[src/rtl/rmt_match_filter.sv]
// Ingress match-action filter: parses the first beat of each packet (802.1Q + IPv4 + UDP).
// Control packets program a 16-entry {VID, UDP dport} table; data packets are forwarded or dropped.
module rmt_match_filter #(
  parameter int unsigned C_S_AXI_DATA_WIDTH   = 32,
  parameter int unsigned C_S_AXI_ADDR_WIDTH   = 12,
  parameter logic [31:0] C_BASEADDR           = 32'h80000000,
  parameter int unsigned C_S_AXIS_DATA_WIDTH  = 512,
  parameter int unsigned C_S_AXIS_TUSER_WIDTH = 128,
  parameter int unsigned C_M_AXIS_DATA_WIDTH  = 512,
  parameter int unsigned PHV_ADDR_WIDTH       = 4
) (
  input  logic                               clk,
  input  logic                               aresetn,
  input  logic [C_S_AXIS_DATA_WIDTH-1:0]     s_axis_tdata,
  input  logic [C_S_AXIS_DATA_WIDTH/8-1:0]   s_axis_tkeep,
  input  logic [C_S_AXIS_TUSER_WIDTH-1:0]    s_axis_tuser,
  input  logic                               s_axis_tvalid,
  output logic                               s_axis_tready,
  input  logic                               s_axis_tlast,
  output logic [C_M_AXIS_DATA_WIDTH-1:0]     m_axis_tdata,
  output logic [C_M_AXIS_DATA_WIDTH/8-1:0]   m_axis_tkeep,
  output logic [C_S_AXIS_TUSER_WIDTH-1:0]    m_axis_tuser,
  output logic                               m_axis_tvalid,
  input  logic                               m_axis_tready,
  output logic                               m_axis_tlast
);

  localparam int Depth = 1 << PHV_ADDR_WIDTH;

  // Reserved AXI-Lite parameters are only sanity-checked; the parser needs bytes 0..52.
  if (C_M_AXIS_DATA_WIDTH != C_S_AXIS_DATA_WIDTH || C_S_AXIS_DATA_WIDTH < 424 ||
      C_S_AXI_DATA_WIDTH == 0 || C_S_AXI_ADDR_WIDTH == 0 || C_BASEADDR[1:0] != 2'b00 ||
      PHV_ADDR_WIDTH == 0 || PHV_ADDR_WIDTH > 4) begin : g_bad_cfg
    $error("rmt_match_filter: unsupported parameter set");
  end

  typedef enum logic {StFirst, StBody} state_e;

  state_e state_q, state_d;
  logic   fwd_q, fwd_d;

  logic [C_M_AXIS_DATA_WIDTH-1:0]   m_data_q;
  logic [C_M_AXIS_DATA_WIDTH/8-1:0] m_keep_q;
  logic [C_S_AXIS_TUSER_WIDTH-1:0]  m_user_q;
  logic                             m_valid_q;
  logic                             m_last_q;

  logic [Depth-1:0] ent_valid_q;
  logic [Depth-1:0] ent_drop_q;
  logic [11:0]      ent_vid_q  [Depth];
  logic [15:0]      ent_port_q [Depth];

  // Header fields, big-endian: byte n lives at tdata[8n +: 8].
  logic [15:0] tpid, etype, dport;
  logic [11:0] vid;
  logic [7:0]  proto;
  logic [PHV_ADDR_WIDTH-1:0] ctl_idx;
  logic        ctl_valid, ctl_drop;
  logic [11:0] ctl_vid;
  logic [15:0] ctl_port;

  assign tpid      = {s_axis_tdata[96 +: 8], s_axis_tdata[104 +: 8]};
  assign vid       = {s_axis_tdata[112 +: 4], s_axis_tdata[120 +: 8]};
  assign etype     = {s_axis_tdata[128 +: 8], s_axis_tdata[136 +: 8]};
  assign proto     = s_axis_tdata[216 +: 8];
  assign dport     = {s_axis_tdata[320 +: 8], s_axis_tdata[328 +: 8]};
  assign ctl_idx   = s_axis_tdata[368 +: PHV_ADDR_WIDTH];
  assign ctl_valid = s_axis_tdata[376];
  assign ctl_vid   = {s_axis_tdata[384 +: 4], s_axis_tdata[392 +: 8]};
  assign ctl_port  = {s_axis_tdata[400 +: 8], s_axis_tdata[408 +: 8]};
  assign ctl_drop  = s_axis_tdata[416];

  logic s_hs, is_wf, is_ctrl, hit, hit_drop, first_fwd, beat_fwd, tbl_we;

  assign s_axis_tready = !m_valid_q || m_axis_tready;
  assign s_hs          = s_axis_tvalid && s_axis_tready;
  assign is_wf         = (tpid == 16'h8100) && (etype == 16'h0800) && (proto == 8'h11);
  assign is_ctrl       = is_wf && (dport == 16'hF1F2);
  assign tbl_we        = s_hs && (state_q == StFirst) && is_ctrl;

  // Descending scan so the lowest matching index is the last one assigned.
  always_comb begin
    hit      = 1'b0;
    hit_drop = 1'b0;
    for (int i = Depth - 1; i >= 0; i--) begin
      if (ent_valid_q[i] && ent_vid_q[i] == vid && ent_port_q[i] == dport) begin
        hit      = 1'b1;
        hit_drop = ent_drop_q[i];
      end
    end
  end

  assign first_fwd = is_wf && !is_ctrl && hit && !hit_drop;

  always_comb begin
    state_d  = state_q;
    fwd_d    = fwd_q;
    beat_fwd = (state_q == StFirst) ? first_fwd : fwd_q;
    if (s_hs) begin
      unique case (state_q)
        StFirst: begin
          fwd_d = first_fwd;
          if (!s_axis_tlast) state_d = StBody;
        end
        StBody: begin
          if (s_axis_tlast) state_d = StFirst;
        end
        default: state_d = StFirst;
      endcase
    end
  end

  always_ff @(posedge clk or negedge aresetn) begin
    if (!aresetn) begin
      state_q <= StFirst;
      fwd_q   <= 1'b0;
    end else begin
      state_q <= state_d;
      fwd_q   <= fwd_d;
    end
  end

  always_ff @(posedge clk or negedge aresetn) begin
    if (!aresetn) begin
      ent_valid_q <= '0;
      ent_drop_q  <= '0;
      for (int i = 0; i < Depth; i++) begin
        ent_vid_q[i]  <= '0;
        ent_port_q[i] <= '0;
      end
    end else if (tbl_we) begin
      ent_valid_q[ctl_idx] <= ctl_valid;
      ent_drop_q[ctl_idx]  <= ctl_drop;
      ent_vid_q[ctl_idx]   <= ctl_vid;
      ent_port_q[ctl_idx]  <= ctl_port;
    end
  end

  // Dropped beats still consume a slot in the handshake but leave the output empty.
  always_ff @(posedge clk or negedge aresetn) begin
    if (!aresetn) begin
      m_valid_q <= 1'b0;
      m_data_q  <= '0;
      m_keep_q  <= '0;
      m_user_q  <= '0;
      m_last_q  <= 1'b0;
    end else if (s_hs) begin
      m_valid_q <= beat_fwd;
      if (beat_fwd) begin
        m_data_q <= s_axis_tdata;
        m_keep_q <= s_axis_tkeep;
        m_user_q <= s_axis_tuser;
        m_last_q <= s_axis_tlast;
      end
    end else if (m_axis_tready) begin
      m_valid_q <= 1'b0;
    end
  end

  assign m_axis_tvalid = m_valid_q;
  assign m_axis_tdata  = m_data_q;
  assign m_axis_tkeep  = m_keep_q;
  assign m_axis_tuser  = m_user_q;
  assign m_axis_tlast  = m_last_q;

endmodule

[config.mk]
export PLATFORM = ihp-sg13g2
export DESIGN_NAME = rmt_match_filter
export DESIGN_NICKNAME = d
export VERILOG_FILES = /design/src/rtl/rmt_match_filter.sv
export SDC_FILE = /design/constraint.sdc
export NUM_CORES = 2
export LEC_CHECK = 0
export BUFFER_PORTS_ARGS = -buffer_cell sg13g2_buf_2
export CORE_MARGIN = 22
export CORE_UTILIZATION = 40
export DETAILED_ROUTE_END_ITERATION = 6
export GPL_ROUTABILITY_DRIVEN = 0
export PLACE_DENSITY_LB_ADDON = 0.08
export REMOVE_ABC_BUFFERS = 1
export SYNTH_ARGS = -nofsm -noshare
export SYNTH_HDL_FRONTEND = slang
export SYNTH_SLANG_ARGS = --single-unit
[constraint.sdc]
create_clock -name clk -period 5.5 [get_ports clk]
set_clock_uncertainty 0.05 [all_clocks]
set_input_delay 1.1 -clock clk [delete_from_list [all_inputs] [get_ports clk]]
set_output_delay 1.1 -clock clk [all_outputs]
set_load 0.1 [all_outputs]
==> out/metrics.yaml <==
outcome:
  status: "complete, but fails checks"
  violations: "max-fanout violations"
yosys:
  synth-seq-cells: 1188
  synth_comb_area_leader: "multiplexers"
  netlist_area_sq_um: 94300
  yosys.area.top_type: "dfrbpq_1"
  avgSynthCellArea_sq_um: 27.2
  synthMuxAreaShare_pct: 21.9
  synthCells: 3465
  ys_seq_area_share_pct: 61.7
  synth_ff_type: "dfrbpq_1"
  yosysWarnings: 1
  synth_most_common_cell: "dfrbpq_1"
  synth_top_area_share_pct: 61.7
  ys_top_cells_by_count: "dfrbpq_1, mux2_1, xnor2_1"
  yosys.cell_types.count: 34
  synth_compound_area_share_pct: 0.879
  synth_area_leaders: "dfrbpq_1, mux2_1, xnor2_1"
  synth_xor_area_share_pct: 6.56
  yosys.area_share.simple_pct: 3.68
floorplan:
  die_area_sq_um: 280000
  die_h_um: 529
  io_pins: 1416
  core_region_area_sq_um: 235000
  die_x_um: 529
  rows: 128
  initial_core_util_pct: 40.1
  tap_cells: 0
flow_run:
  maxCapViolCount: 0
worst_setup_path:
  path_class: "in -> reg"
  startpoint: "s_axis_tdata[333]"
  crit_buf_inv: 6
  path_cells: "buf_2, buf_2, buf_4, xor2_1, nor4_1, nand4_1, nor3_1, nand3b_1, a221oi_1, nor4_1, a21o_2, buf_4, buf_1, buf_1, mux2_1"
  critPathLaunchType: "primary input"
  cp.depth: 15
  crit_path_top_delay_cell: "nor4_1"
  crit_end: "m_axis_tkeep[5]"
  worstPathArrival_ns: 4.65
  end_kind: "flip-flop"
  r2r_end: "m_axis_tkeep[5]"
  crit_family: "simple AND/OR/NAND/NOR gates"
  crit_required_ns: 5.76
  crit_fanout: 8
  reg2reg_from: "ent_vid_q[130]"
  max_stage_delay_ns: 0.52
  ff2ff_setup_slack_ns: 2.11
  r2r_cells: 13
placed_design:
  dp_cells: 5145
  place_ws_ns: 0.699
  place_hpwl_um: 225000
  portBuffers: 1415
layout:
  fin_util_pct: 49.4
  final_nets: 6054
  fill_cells: 12700
  n_antenna_cell: 0
  final_cells: 5355
  drive_above_1_share_pct: 31.7
  multi_input_area_sq_um: 31100
  syn_to_final_growth_pct: 23.0
  register_area_sq_um: 58200
timing:
  period_needed_ns: 4.39
  grt_setup_unrepaired: "false"
  max_freq_mhz: 228
  period_share_pct: 79.8
  setup_viol: 0
  fanout_violations: 1
  hold_violations: 0
  maxSlewHeadroom_pct: 52.5
  fin_ws_ns: 1.11
  slew_viol_final: 0
  whs_ns: 0.254
  tightest_slew_ns: 1.19
clocking:
  clk_latency_ns: 0.43
  ctsHoldBuffers: 0
  h-tree-depth: 5
  cts-buffers-inserted: 198
  cts_tree: "built"
  cts_resized: 0
  clockBufferDepth: 4
  cts-root-buf: "buf_16"
  clock-sinks: 1188
  cts_setup_buffers: 0
  clk_pin_slew_ns: 0.03
route:
  first_pass_iters: 5
  post-route-drc-count: 0
  viasPerCell: 6.36
  wl_per_cell_um: 51.7
  wl_um: 277000
  drt-initial-drc-count: 1705
  drtAntennaViolNets: 0
  vias: 34000
power:
  power_density_nw_per_um2: 178
  seq_power_share_pct: 56.7
  internal_power_w: 0.0174
  pwr-share-clk_pct: 40.3
  switchingPower_w: 0.00317
  vdd_ir_drop_max_v: 0.00522
  p_sw_share_pct: 15.4
  pwr-share-comb_pct: 3.0
  leakage_nw: 8320
worst_hold_path:
  holdCritPathClass: "reg -> reg"
  worstHoldStart: "ent_drop_q[2]"
  hold_depth: 2
global_route:
  grt_pass1_wl_um: 368000
  grtUsagemetal4_pct: 0.0974
  grt_pass1_vias: 37300
  use_metal2_pct: 27.4
  gr-usage-metal3_pct: 21.9
  grt_overflow: 0
  grt_usage_pct: 12.2
  antenna_found_initial: 3
  top_usage_layer: "Metal2"
  grt_max_degree: 17
## worst min-delay path by stage
stage | to | slack (ns)
2_1_floorplan | fwd_q | 0.22
3_3_place_gp | ent_drop_q[2] | 0.24
3_5_place_dp | ent_drop_q[2] | 0.24
4_1_cts | ent_drop_q[2] | 0.25
5_1_grt | m_axis_tdata[143] | 0.26
6_report | ent_drop_q[2] | 0.25
## layer usage
metal   share of wire, %  wire length [um]  vias up
Metal1                 -                 -    16800
Metal2                49            137000    16900
Metal3                50            137000      332
Metal4               1.0              2810        8
Metal5             0.029                81        -
## layout by cell type (no fill, tap or decap), drive strengths merged, types with 16 or more instances in the layout
cell,n
nand3,16
nand2,28
mux2,1139
nand2b,28
nand4,94
nor4,62
o21ai,22
a21o,36
nor2b,21
nor2,21
inv,27
xnor2,303
dfrbpq,1188
xor2,123
and2,45
buf,2163
## metrics by stage
| step | setup TNS (ns) | cell area [sq um] | power (W) |
|---|---|---|---|
| 2_1_floorplan | -1911.71 | 89500 | 0.0119 |
| 3_3_place_gp | 0 | 106000 | 0.0124 |
| 3_5_place_dp | 0 | 106000 | 0.0124 |
| 4_1_cts | 0 | 116000 | 0.0206 |
| 5_1_grt | 0 | 116000 | 0.0210 |
| 6_report | 0 | 116000 | 0.0206 |
## power by group through the flow
stage | Clock (W) | Combinational [W] | Sequential (W)
finish | 0.00832 | 0.000615 | 0.0117
detailed placement | 0 | 0.000616 | 0.0118
global route | 0.00866 | 0.000666 | 0.0117
CTS | 0.00834 | 0.000620 | 0.0117
global placement | 0 | 0.000619 | 0.0118
floorplan | 0 | 0.0000868 | 0.0118
## state kept, by name, indices dropped and copies added (netlist names), 16 cells and up
| register | cells |
|---|---|
| m_axis_tdata | 512 |
| ent_port_q | 256 |
| ent_vid_q | 192 |
| m_axis_tuser | 128 |
| m_axis_tkeep | 64 |
| ent_drop_q | 16 |
| ent_valid_q | 16 |
## logic make-up (layout without fill, tap and decap cells)
| logic type | after synthesis | in the layout |
|---|---|---|
| flip-flops | 1188 | 1188 |
| multiplexers | 1139 | 1139 |
| XOR/XNOR | 426 | 426 |
| AND/OR/NAND/NOR | 340 | 340 |
| buffers and inverters | 300 | 2190 |
| AO/OA/AOI/OAI | 72 | 72 |
## worst min-delay path: stages (launching register included)
cell and delay, ns:
dfrbpq_1 0.17, inv_1 0.04, o21ai_1 0.06
## area by class of cell
type	instances	share of cell area [%]
Inverter	26	0.122
Sequential cell	1188	50.2
Multi-Input combinational cell	1977	26.9
Timing Repair Buffer	1954	14.7
Clock inverter	1	0.00939
Clock buffer	209	8.17
No activity file was read; power rests on OpenSTA's default activity.
